[config.mk]
export PLATFORM = ihp-sg13g2
export DESIGN_NAME = mips_mc_control
export DESIGN_NICKNAME = d
export VERILOG_FILES = /design/src/rtl/mips_mc_control.sv
export SDC_FILE = /design/constraint.sdc
export NUM_CORES = 1
export LEC_CHECK = 0
export BUFFER_PORTS_ARGS = -buffer_cell sg13g2_buf_2
export CORE_AREA = 22 22 85 88
export DETAILED_ROUTE_END_ITERATION = 6
export DIE_AREA = 0 0 107 110
export PLACE_DENSITY = 0.57
export SYNTH_ARGS = -nofsm -noshare
export SYNTH_HDL_FRONTEND = slang
export SYNTH_SLANG_ARGS = --single-unit
[constraint.sdc]
create_clock -name clk -period 1.24 [get_ports clk]
set_input_delay 0.124 -clock clk [delete_from_list [all_inputs] [get_ports clk]]
set_output_delay 0.124 -clock clk [all_outputs]
set_load 0.02 [all_outputs]
[src/rtl/mips_mc_control.sv]
// Multicycle MIPS control unit: Moore sequencer for fetch/decode/execute/memory/writeback
// plus the R-type ALU function decoder feeding the shared 32-bit ALU.
module mips_mc_control (
    input  logic       clk,
    input  logic       reset_n,
    input  logic [5:0] Op,
    input  logic [5:0] Funct,
    input  logic       Zero,
    output logic       PCEn,
    output logic       IorD,
    output logic       MemWrite,
    output logic       IRWrite,
    output logic       RegDst,
    output logic       MemtoReg,
    output logic       RegWrite,
    output logic       ALUSrcA,
    output logic [1:0] ALUSrcB,
    output logic [2:0] F,
    output logic [1:0] PCSrc,
    output logic       Illegal,
    output logic [3:0] State
);

    localparam logic [5:0] OP_RTYPE = 6'b000000;
    localparam logic [5:0] OP_LW    = 6'b100011;
    localparam logic [5:0] OP_SW    = 6'b101011;
    localparam logic [5:0] OP_BEQ   = 6'b000100;
    localparam logic [5:0] OP_BNE   = 6'b000101;
    localparam logic [5:0] OP_ADDI  = 6'b001000;
    localparam logic [5:0] OP_J     = 6'b000010;

    localparam logic [2:0] F_ADD = 3'b010;
    localparam logic [2:0] F_SUB = 3'b110;
    localparam logic [2:0] F_AND = 3'b000;
    localparam logic [2:0] F_OR  = 3'b001;
    localparam logic [2:0] F_SLT = 3'b111;

    typedef enum logic [3:0] {
        S_FETCH   = 4'd0,
        S_DECODE  = 4'd1,
        S_MEMADR  = 4'd2,
        S_MEMRD   = 4'd3,
        S_MEMWB   = 4'd4,
        S_MEMWR   = 4'd5,
        S_EXECUTE = 4'd6,
        S_ALUWB   = 4'd7,
        S_BRANCH  = 4'd8,
        S_ADDIEX  = 4'd9,
        S_ADDIWB  = 4'd10,
        S_JUMP    = 4'd11
    } state_e;

    state_e state_q, state_d;

    logic pc_write, branch, branch_ne, mem_write, ir_write, reg_write, illegal;

    // State register is the only storage in the block.
    always_ff @(posedge clk or negedge reset_n) begin
        if (!reset_n) state_q <= S_FETCH;
        else          state_q <= state_d;
    end

    // Next-state and Moore outputs; F additionally depends on Funct in EXECUTE.
    always_comb begin
        state_d   = S_FETCH;
        pc_write  = 1'b0;
        branch    = 1'b0;
        branch_ne = 1'b0;
        mem_write = 1'b0;
        ir_write  = 1'b0;
        reg_write = 1'b0;
        illegal   = 1'b0;
        IorD      = 1'b0;
        RegDst    = 1'b0;
        MemtoReg  = 1'b0;
        ALUSrcA   = 1'b0;
        ALUSrcB   = 2'b00;
        F         = F_ADD;
        PCSrc     = 2'b00;
        case (state_q)
            S_FETCH: begin
                state_d  = S_DECODE;
                ir_write = 1'b1;
                pc_write = 1'b1;
                ALUSrcB  = 2'b01;
            end
            S_DECODE: begin
                ALUSrcB = 2'b11;
                case (Op)
                    OP_LW, OP_SW:    state_d = S_MEMADR;
                    OP_RTYPE:        state_d = S_EXECUTE;
                    OP_BEQ, OP_BNE:  state_d = S_BRANCH;
                    OP_ADDI:         state_d = S_ADDIEX;
                    OP_J:            state_d = S_JUMP;
                    default:         illegal = 1'b1;
                endcase
            end
            S_MEMADR: begin
                state_d = (Op == OP_SW) ? S_MEMWR : S_MEMRD;
                ALUSrcA = 1'b1;
                ALUSrcB = 2'b10;
            end
            S_MEMRD: begin
                state_d = S_MEMWB;
                IorD    = 1'b1;
            end
            S_MEMWB: begin
                reg_write = 1'b1;
                MemtoReg  = 1'b1;
            end
            S_MEMWR: begin
                IorD      = 1'b1;
                mem_write = 1'b1;
            end
            S_EXECUTE: begin
                state_d = S_ALUWB;
                ALUSrcA = 1'b1;
                case (Funct)
                    6'b100000: F = F_ADD;
                    6'b100010: F = F_SUB;
                    6'b100100: F = F_AND;
                    6'b100101: F = F_OR;
                    6'b101010: F = F_SLT;
                    default:   illegal = 1'b1;
                endcase
            end
            S_ALUWB: begin
                reg_write = 1'b1;
                RegDst    = 1'b1;
            end
            S_BRANCH: begin
                ALUSrcA   = 1'b1;
                F         = F_SUB;
                PCSrc     = 2'b01;
                branch    = (Op == OP_BEQ);
                branch_ne = (Op == OP_BNE);
            end
            S_ADDIEX: begin
                state_d = S_ADDIWB;
                ALUSrcA = 1'b1;
                ALUSrcB = 2'b10;
            end
            S_ADDIWB: reg_write = 1'b1;
            S_JUMP: begin
                pc_write = 1'b1;
                PCSrc    = 2'b10;
            end
            default: state_d = S_FETCH;
        endcase
    end

    // Write enables are held off while reset is asserted so an abandoned instruction never commits.
    assign PCEn     = reset_n & (pc_write | (branch & Zero) | (branch_ne & ~Zero));
    assign MemWrite = reset_n & mem_write;
    assign IRWrite  = reset_n & ir_write;
    assign RegWrite = reset_n & reg_write;
    assign Illegal  = reset_n & illegal;
    assign State    = 4'(state_q);

endmodule

==> results.py, run 1 <==
metrics = {
    "status": {
        "status": "finished, final reports clean",
    },
    "clocking": {
        "cts_setup_buffers": 0,
        "clock_path_buffers": 2,
        "clk_pin_slew_ns": 0.03,
        "clkSinkCount": 4,
        "tritoncts": "built",
        "clkLatencyLatePin_ns": 0.14,
        "cts_htree_levels": 1,
        "cts_root_buffer": "buf_2",
        "numCtsBuffers": 3,
    },
    "yosys": {
        "seq_area_frac_synth_pct": 18.7,
        "synth-simple-area-share_pct": 51.1,
        "synth_common_cells": "inv_1, nand2_1, nor2_1, nor3_1",
        "synth_cell_type_count": 30,
        "synth_area_leader_cell": "dfrbpq_1",
        "post-synth-top-count-cell": "inv_1",
        "yosys_warnings": 1,
        "synth-seq-cells": 4,
        "yosysTopAreaCellShare_pct": 18.7,
        "synth.mux.area_fraction_pct": 0,
        "synthXorXnorAreaFrac_pct": 2.76,
        "netlist_instances": 91,
        "synth_compound_area_share_pct": 17.3,
        "synth_comb_area_leader": "simple AND/OR/NAND/NOR gates",
        "synth_area_leaders": "dfrbpq_1, nor3_1, nand4_1",
        "synth_fp_nets": 106,
        "ys.flop_type": "dfrbpq_1",
        "syn_area_um2": 1050,
        "syn_avg_cell_area_um2": 11.5,
    },
    "floorplanning": {
        "initial_utilization_pct": 26.0,
        "io_pins": 35,
        "tap_cells": 0,
        "fp.dieArea_um2": 11800,
        "rows": 17,
        "die_w_um": 107,
        "core_um2": 4040,
        "die_h_um": 110,
    },
    "hold_path": {
        "min_path_type": "input port to asynchronous set/reset pin",
    },
    "job": {
        "maxCapViolCount": 0,
    },
    "worst_setup_path": {
        "crit_path_frequent_cell": "nor2b_1",
        "worstPathMaxFanout": 6,
        "cpPeakStageDelay_ns": 0.22,
        "crit_family": "simple AND/OR/NAND/NOR gates",
        "crit_path_cell_trace": "buf_1 -> nor2b_1 -> nand3_1 -> nor2b_1 -> or2_1 -> buf_2",
        "cp_data_required_time_ns": 1.12,
        "crit_path_end_kind": "output port",
        "slowest_stage": "dfrbpq_1",
        "crit_type": "flop to output port",
        "arrival_ns": 1.04,
        "start_kind": "flop",
        "path_buf_inv": 2,
    },
    "detailed_routing": {
        "wl_um": 3000,
        "wl_metal2_um": 1580,
        "vias": 719,
        "antenna_left": 0,
        "wl_metal4_um": 15,
        "drcViolationCount": 0,
        "wl_per_cell_um": 23.0,
        "highest_layer": "Metal4",
        "vias_per_cell": 5.53,
        "drt-pass1-iter-count": 4,
        "initialDrtViolationCount": 29,
        "route.metal3.wl_um": 1400,
    },
    "power_and_ir_drop": {
        "p_leak_nw": 168,
        "p_total_uw": 878,
        "ir_drop_mv": 3.58,
        "power.density_nw_per_um2": 643,
    },
    "sta": {
        "fin_setup_tns_ns": 0,
        "period_minus_slack_ns": 1.16,
        "rsz0062_at_grt": "yes",
        "relSlewSlack_pct": 91.0,
        "maxSlewViolCount": 0,
        "drv_fanout": 0,
        "hold_viol": 0,
        "holdWs_ns": 0.200,
        "fin_skew_ns": 0.00487,
        "clock.fmax_ghz": 0.862,
        "finalCritPeriodShare_pct": 93.6,
        "worstMarginPinSlew_ns": 0.226,
        "setup_viol": 0,
    },
    "grt": {
        "grt_pass1_wl_um": 4640,
        "grt_max_degree": 9,
        "antenna_found_initial": 0,
        "grt_util_all_layers_pct": 3.60,
        "overflow": 0,
        "grt_pass1_vias": 752,
    },
    "place": {
        "post-dp-hpwl_um": 2560,
        "portBuffers": 34,
        "gp_congestion": 0.525,
    },
    "finish": {
        "num-nets-final": 147,
        "nFillCells": 297,
        "area_growth_pct": 30.1,
        "largest_reg_flops": 4,
        "fin_util_pct": 33.8,
        "drive_gt1_share_pct": 33.1,
        "antenna_cells": 0,
    },
}
==> per-stage QoR <==
step | setup WS [ns] | cell area [µm²] | instances
4_1_cts | 0.0641 | 1370 | 130
5_1_grt | -0.0460 | 1370 | 130
2_1_floorplan | 0.208 | 1050 | 91
6_report | 0.0798 | 1370 | 130
3_5_place_dp | 0.223 | 1340 | 127
3_3_place_gp | 0.228 | 1340 | 127
==> per-layer routing <==
layer / vias to the layer above / track usage (%)
Metal5: - / 0
Metal2: 316 / 8.95
Metal1: 395 / -
Metal4: 0 / 0
Metal3: 8 / 5.80
==> repair_timing <==
action                                  CTS  global route
resized for setup                         0             0
hold buffers                              0             0
endpoints found under the setup margin    0             4
==> cell families (layout without fill, tap and decap cells) <==
kind of cell,Yosys count,count (layout)
DFF,4,4
and+or+nand+nor,56,56
AOI/OAI and AO/OA,17,17
buffers and inverters,12,51
xor gates and xnor gates,2,2
==> worst paths after layout <==
kind                           from  endpoint  slack (ns)  depth (start not counted)
setup / recovery           State[3]      F[2]        0.08                          6
min in group clk              Op[5]  State[2]        0.25                          4
hold reg to reg            State[2]  State[0]        0.46                          2
hold / removal              reset_n  State[2]        0.20                          1
setup reg to reg           State[3]  State[1]        0.35                          5
max in group asynchronous   reset_n  State[0]        1.01                          1
==> power breakdown <==
group / switching [mW] / internal (mW)
Clock: 0.0329 / 0.0472
Combinational: 0.308 / 0.219
Sequential: 0.0423 / 0.229
Total: 0.383 / 0.495
==> final cells by class <==
type                            count  area (µm²)  share of cell area, %
Sequential cell                     4         196                   14.3
Clock buffer                        3        27.2                   1.99
Timing Repair Buffer               40         352                   25.8
Inverter                            8        43.5                   3.19
Multi-Input combinational cell     75         748                   54.7
==> layout by cell type (no fill, tap or decap), drive strengths merged, types with 5 or more instances in the layout <==
| cell | synthesis | final |
|---|---|---|
| buf | 4 | 43 |
| nor2b | 7 | 7 |
| nand3 | 6 | 6 |
| a21oi | 6 | 6 |
| inv | 8 | 8 |
| nand4 | 5 | 5 |
| nor3 | 8 | 8 |
| nand2 | 7 | 7 |
| nand2b | 6 | 6 |
| nor2 | 8 | 8 |
(Power assumes the default switching activity.)
==> run 2, diff against run 1 <==
--- a/config.mk
+++ b/config.mk
@@ -5,11 +5,13 @@
 export SDC_FILE = /design/constraint.sdc
 export NUM_CORES = 1
 export LEC_CHECK = 0
+export ABC_AREA = 1
 export BUFFER_PORTS_ARGS = -buffer_cell sg13g2_buf_2
 export CORE_AREA = 22 22 85 88
 export DETAILED_ROUTE_END_ITERATION = 6
 export DIE_AREA = 0 0 107 110
-export PLACE_DENSITY = 0.57
+export GPL_TIMING_DRIVEN = 0
+export PLACE_DENSITY = 0.54
 export SYNTH_ARGS = -nofsm -noshare
 export SYNTH_HDL_FRONTEND = slang
 export SYNTH_SLANG_ARGS = --single-unit
==> results.py, run 2 <==
metrics = {
    "clocking": {
        "clkSinkCount": 4,
        "tritoncts": "built",
        "clk_pin_slew_ns": 0.03,
        "postCtsHoldBufs": 0,
        "clkLatencyLatePin_ns": 0.13,
        "cts_htree_levels": 1,
        "clock_path_buffers": 2,
        "numCtsBuffers": 3,
        "cts_root_buffer": "buf_2",
    },
    "place": {
        "post-dp-hpwl_um": 2420,
        "detailedPlace.worstSlack_ns": 0.190,
        "gp_congestion": 0.508,
        "portBuffers": 34,
        "placed_cell_area_um2": 1230,
    },
    "yosys": {
        "synth_common_cells": "nor2_1, inv_1, nand2_1",
        "synth_cell_type_count": 17,
        "synth-seq-cells": 4,
        "syn_avg_cell_area_um2": 9.89,
        "seq_area_frac_synth_pct": 21.3,
        "yosysTopAreaCellShare_pct": 21.3,
        "netlist_instances": 93,
        "synth_area_leaders": "dfrbpq_1, nor2_1, nand2_1",
        "post-synth-top-count-cell": "nor2_1",
        "yosys_warnings": 1,
        "synth_area_leader_cell": "dfrbpq_1",
        "ys.flop_type": "dfrbpq_1",
        "syn_area_um2": 920,
        "synth_fp_nets": 108,
    },
    "finish": {
        "num-nets-final": 149,
        "multi_input_area_um2": 628,
        "nFillCells": 309,
        "area_growth_pct": 38.7,
        "largest_reg_flops": 4,
        "layout_common_cells": "buf_2, nor2_1, nand2_1, inv_1, a21oi_1",
        "final-seq-area_um2": 198,
        "mostFrequentLayoutCell": "buf_2",
        "fin_util_pct": 31.6,
        "design_area_um2": 1280,
        "antenna_cells": 0,
        "drive_gt1_share_pct": 36.4,
    },
    "power_and_ir_drop": {
        "p_leak_nw": 173,
        "ir_drop_mv": 2.34,
        "power.density_nw_per_um2": 711,
        "p_total_uw": 907,
    },
    "sta": {
        "worstMarginPinSlew_ns": 0.185,
        "setup_viol": 0,
        "drv_fanout": 0,
        "period_minus_slack_ns": 1.13,
        "fin_skew_ns": 0.00136,
        "fin_setup_tns_ns": 0,
        "hold_viol": 0,
        "clock.fmax_ghz": 0.883,
        "setup_slack_ns": 0.108,
        "relSlewSlack_pct": 92.6,
        "finalCritPeriodShare_pct": 91.3,
        "rsz0062_at_grt": "no",
        "maxSlewViolCount": 0,
    },
    "floorplanning": {
        "rows": 17,
        "core_um2": 4040,
        "tap_cells": 0,
        "die_h_um": 110,
        "die_w_um": 107,
        "fp.dieArea_um2": 11800,
        "io_pins": 35,
        "initial_utilization_pct": 22.8,
    },
    "grt": {
        "antenna_found_initial": 0,
        "grt_pass1_vias": 705,
        "grt_util_all_layers_pct": 3.34,
        "grt_pass1_wl_um": 4310,
        "grt_max_degree": 8,
        "overflow": 0,
    },
    "detailed_routing": {
        "initialDrtViolationCount": 26,
        "drcViolationCount": 0,
        "vias_per_cell": 5.27,
        "wl_um": 2840,
        "vias": 695,
        "antenna_left": 0,
        "wl_per_cell_um": 21.5,
        "drt-pass1-iter-count": 4,
    },
    "worst_setup_path": {
        "cpPeakStageDelay_ns": 0.23,
        "crit_path_end_kind": "output port",
        "r2r-start": "State[1]",
        "crit_type": "flop to output port",
        "start_kind": "flop",
        "arrival_ns": 1.01,
        "startpoint": "State[1]",
        "crit_path_cell_trace": "inv_4 -> nand2_2 -> nor2_2 -> nand2_1 -> nor2_1 -> nand2_1 -> a21oi_1 -> buf_2",
        "slowest_stage": "dfrbpq_1",
        "worstPathMaxFanout": 5,
        "crit_path_frequent_cell": "nand2_1",
        "cp_data_required_time_ns": 1.12,
    },
    "hold_path": {
        "min_path_type": "input port to asynchronous set/reset pin",
    },
    "status": {
        "status": "finished, final reports clean",
    },
    "job": {
        "maxCapViolCount": 0,
    },
}
-- run 2: cell types whose count changed after synthesis, sizes merged, moves of 2 or more --
cell	change
nand4	-5
nor3	-4
o21ai	+2
nor2	+16
a21o	-4
a21oi	+2
a221oi	-2
or2	-4
buf	-4
nor2b	-6
nand2	+9
inv	+8
-- run 2: cell families (layout without fill, tap and decap cells) --
logic type / after synthesis / count (layout) / synth area share (%)
xor+xnor: 2 / 2 / 3.16
compound gates: 14 / 14 / 13.8
flops: 4 / 4 / 21.3
buf+inv: 16 / 55 / 10.8
simple gates: 57 / 57 / 50.9
-- run 2: layout make-up --
type / instances / area share, %
Timing Repair Buffer: 36 / 25.3
Multi-Input combinational cell: 73 / 49.2
Clock buffer: 3 / 2.13
Sequential cell: 4 / 15.5
Inverter: 16 / 7.82
-- run 2: critical path: cells and delay by family (launching register included) --
kind	cells	cell delay, ns
DFF	1	0.23
buffers and inverters	2	0.17
and+or+nand+nor	5	0.41
AOI/OAI and AO/OA	1	0.08
-- run 2: repair_timing --
action / 4_1_cts / 5_1_grt
setup endpoints to repair: 0 / 3
gates resized for setup: 0 / 2
setup buffers: 0 / 2
-- run 2: power breakdown --
part	switching (mW)	internal, mW	total [mW]
Clock	0.0319	0.0471	0.0792
Combinational	0.349	0.200	0.549
Sequential	0.0418	0.238	0.279
Total	0.423	0.484	0.907
-- run 2: metal layers --
layer   vias up  share of wire (%)  routed length, µm  global-route usage, %
Metal5        -                  0                  0                      0
Metal1      375                  -                  -                      -
Metal2      307                 49               1410                   7.84
Metal4        0                2.3                 65                      0
Metal3       13                 48               1370                   5.73
-- run 2: per-stage QoR --
step                cells  hold slack [ns]
finish                132            0.199
global route          132            0.190
CTS                   130            0.194
detailed placement    127            0.336
global placement      127            0.332
floorplan              93            0.221
-- run 2: final timing paths --
check                            to  slack, ns  cells after the start
min reg2reg                State[3]       0.34                      2
max reg2reg                State[1]       0.38                      7
max                         Illegal       0.11                      8
max in group asynchronous  State[3]       1.02                      1
min in group clk           State[2]       0.23                      3
min                        State[2]       0.20                      1
==> run 3, diff against run 2 <==
--- a/config.mk
+++ b/config.mk
@@ -7,9 +7,9 @@
 export LEC_CHECK = 0
 export ABC_AREA = 1
 export BUFFER_PORTS_ARGS = -buffer_cell sg13g2_buf_2
-export CORE_AREA = 22 22 85 88
+export CORE_AREA = 20 20 83 86
 export DETAILED_ROUTE_END_ITERATION = 6
-export DIE_AREA = 0 0 107 110
+export DIE_AREA = 0 0 103 106
 export GPL_TIMING_DRIVEN = 0
 export PLACE_DENSITY = 0.54
 export SYNTH_ARGS = -nofsm -noshare
==> results.py, run 3 (same netlist as run 2, synthesis figures left out) <==
metrics = {
    "status": {
        "status": "finished, final reports clean",
    },
    "finish": {
        "area_growth_pct": 37.1,
        "mostFrequentLayoutCell": "buf_2",
        "design_area_um2": 1260,
        "antenna_cells": 0,
        "layout_common_cells": "buf_2, nor2_1, nand2_1, inv_1, a21oi_1",
        "nFillCells": 289,
        "final-seq-area_um2": 198,
        "drive_gt1_share_pct": 36.9,
        "num-nets-final": 147,
        "multi_input_area_um2": 628,
        "fin_util_pct": 33.4,
        "largest_reg_flops": 4,
    },
    "detailed_routing": {
        "wl_per_cell_um": 20.2,
        "drt-pass1-iter-count": 2,
        "route.metal3.wl_um": 1090,
        "vias_per_cell": 5.13,
        "initialDrtViolationCount": 25,
        "wl_metal2_um": 1530,
        "wl_metal4_um": 2,
        "drcViolationCount": 0,
        "wl_um": 2630,
        "antenna_left": 0,
        "vias": 667,
    },
    "grt": {
        "grt_max_degree": 8,
        "overflow": 0,
        "grt_util_all_layers_pct": 3.53,
        "grt_pass1_vias": 699,
        "antenna_found_initial": 0,
        "grt_pass1_wl_um": 4170,
    },
    "worst_setup_path": {
        "worstPathMaxFanout": 7,
        "reg2reg_depth": 5,
        "crit_path_end_kind": "output port",
        "start_kind": "flop",
        "crit_path_cell_trace": "inv_4 -> nor2_2 -> nand2_2 -> nor2_2 -> nand2b_1 -> o21ai_1 -> buf_2",
        "startpoint": "State[1]",
        "crit_type": "flop to output port",
        "slowest_stage": "dfrbpq_2",
        "cpPeakStageDelay_ns": 0.22,
        "arrival_ns": 1.01,
        "cp_data_required_time_ns": 1.12,
        "crit_path_frequent_cell": "nor2_2",
        "r2r-start": "State[2]",
    },
    "power_and_ir_drop": {
        "ir_drop_mv": 8.32,
        "p_total_uw": 887,
        "pwr-share-seq_pct": 31.3,
        "p_int_uw": 482,
        "switching_share_pct": 45.7,
        "power.density_nw_per_um2": 704,
        "p_leak_nw": 157,
        "combinationalPowerShare_pct": 59.9,
        "clockPowerShare_pct": 8.8,
        "power.switching_uw": 406,
    },
    "floorplanning": {
        "tap_cells": 0,
        "io_pins": 35,
        "initial_utilization_pct": 24.4,
        "core_um2": 3770,
        "die_h_um": 106,
        "fp.dieArea_um2": 10900,
        "rows": 16,
        "die_w_um": 103,
    },
    "sta": {
        "maxSlewViolCount": 0,
        "drv_fanout": 0,
        "clock.fmax_ghz": 0.884,
        "relSlewSlack_pct": 91.6,
        "finalCritPeriodShare_pct": 91.2,
        "fin_setup_tns_ns": 0,
        "worstMarginPinSlew_ns": 0.211,
        "setup_slack_ns": 0.109,
        "hold_viol": 0,
        "setup_viol": 0,
        "fin_skew_ns": 0.00105,
        "rsz0062_at_grt": "yes",
        "period_minus_slack_ns": 1.13,
    },
    "clocking": {
        "tritoncts": "built",
        "cts_htree_levels": 1,
        "clkSinkCount": 4,
        "numCtsBuffers": 3,
        "clk_pin_slew_ns": 0.03,
        "cts_setup_buffers": 0,
        "cts_root_buffer": "buf_2",
        "clkLatencyLatePin_ns": 0.13,
        "clock_path_buffers": 2,
    },
    "place": {
        "gp_congestion": 0.523,
        "post-dp-hpwl_um": 2350,
        "detailedPlace.worstSlack_ns": 0.219,
        "portBuffers": 34,
        "placed_cell_area_um2": 1230,
    },
    "job": {
        "maxCapViolCount": 0,
    },
    "hold_path": {
        "min_path_type": "input port to asynchronous set/reset pin",
    },
}
[run 3: final cells by class]
| class | count | area share (%) |
|---|---|---|
| Multi-Input combinational cell | 73 | 49.8 |
| Inverter | 16 | 7.91 |
| Clock buffer | 3 | 2.16 |
| Sequential cell | 4 | 15.7 |
| Timing Repair Buffer | 34 | 24.5 |
[run 3: repair_timing]
item                                    CTS  global route
endpoints found under the setup margin    0             3
hold buffers                              0             0
hold endpoints to repair                  0             0
resized for setup                         0             2
[run 3: final timing paths]
path | end | slack, ns
min reg2reg | State[3] | 0.34
max reg2reg | State[2] | 0.50
max in group asynchronous | State[2] | 1.03
max | F[0] | 0.11
min in group clk | State[2] | 0.24
min | State[0] | 0.19
[run 3: metal layers]
| metal | up-vias | part of all wire, % | track usage [%] |
|---|---|---|---|
| Metal5 | - | 0 | 0 |
| Metal4 | 0 | 0.076 | 0 |
| Metal3 | 2 | 42 | 5.20 |
| Metal2 | 293 | 58 | 9.56 |
| Metal1 | 372 | - | - |
[run 3: power by group through the flow]
stage | combinational (mW) | sequential, mW | clock, mW
detailed placement | 0.538 | 0.277 | 0
global placement | 0.538 | 0.277 | 0
global route | 0.588 | 0.283 | 0.0907
floorplan | 0.315 | 0.295 | 0
CTS | 0.540 | 0.276 | 0.0818
finish | 0.531 | 0.278 | 0.0782
[run 3: metrics by stage]
step,instances,hold slack (ns)
3_5_place_dp,127,0.334
3_3_place_gp,127,0.330
4_1_cts,130,0.191
6_report,130,0.192
5_1_grt,130,0.189
2_1_floorplan,93,0.221
[run 3: worst max-delay path, delay by kind of cell, from the launching register on]
kind | cells | cell delay (ns)
flip-flops | 1 | 0.22
buffers and inverters | 2 | 0.16
AND/OR/NAND/NOR | 4 | 0.39
AO/OA/AOI/OAI | 1 | 0.11
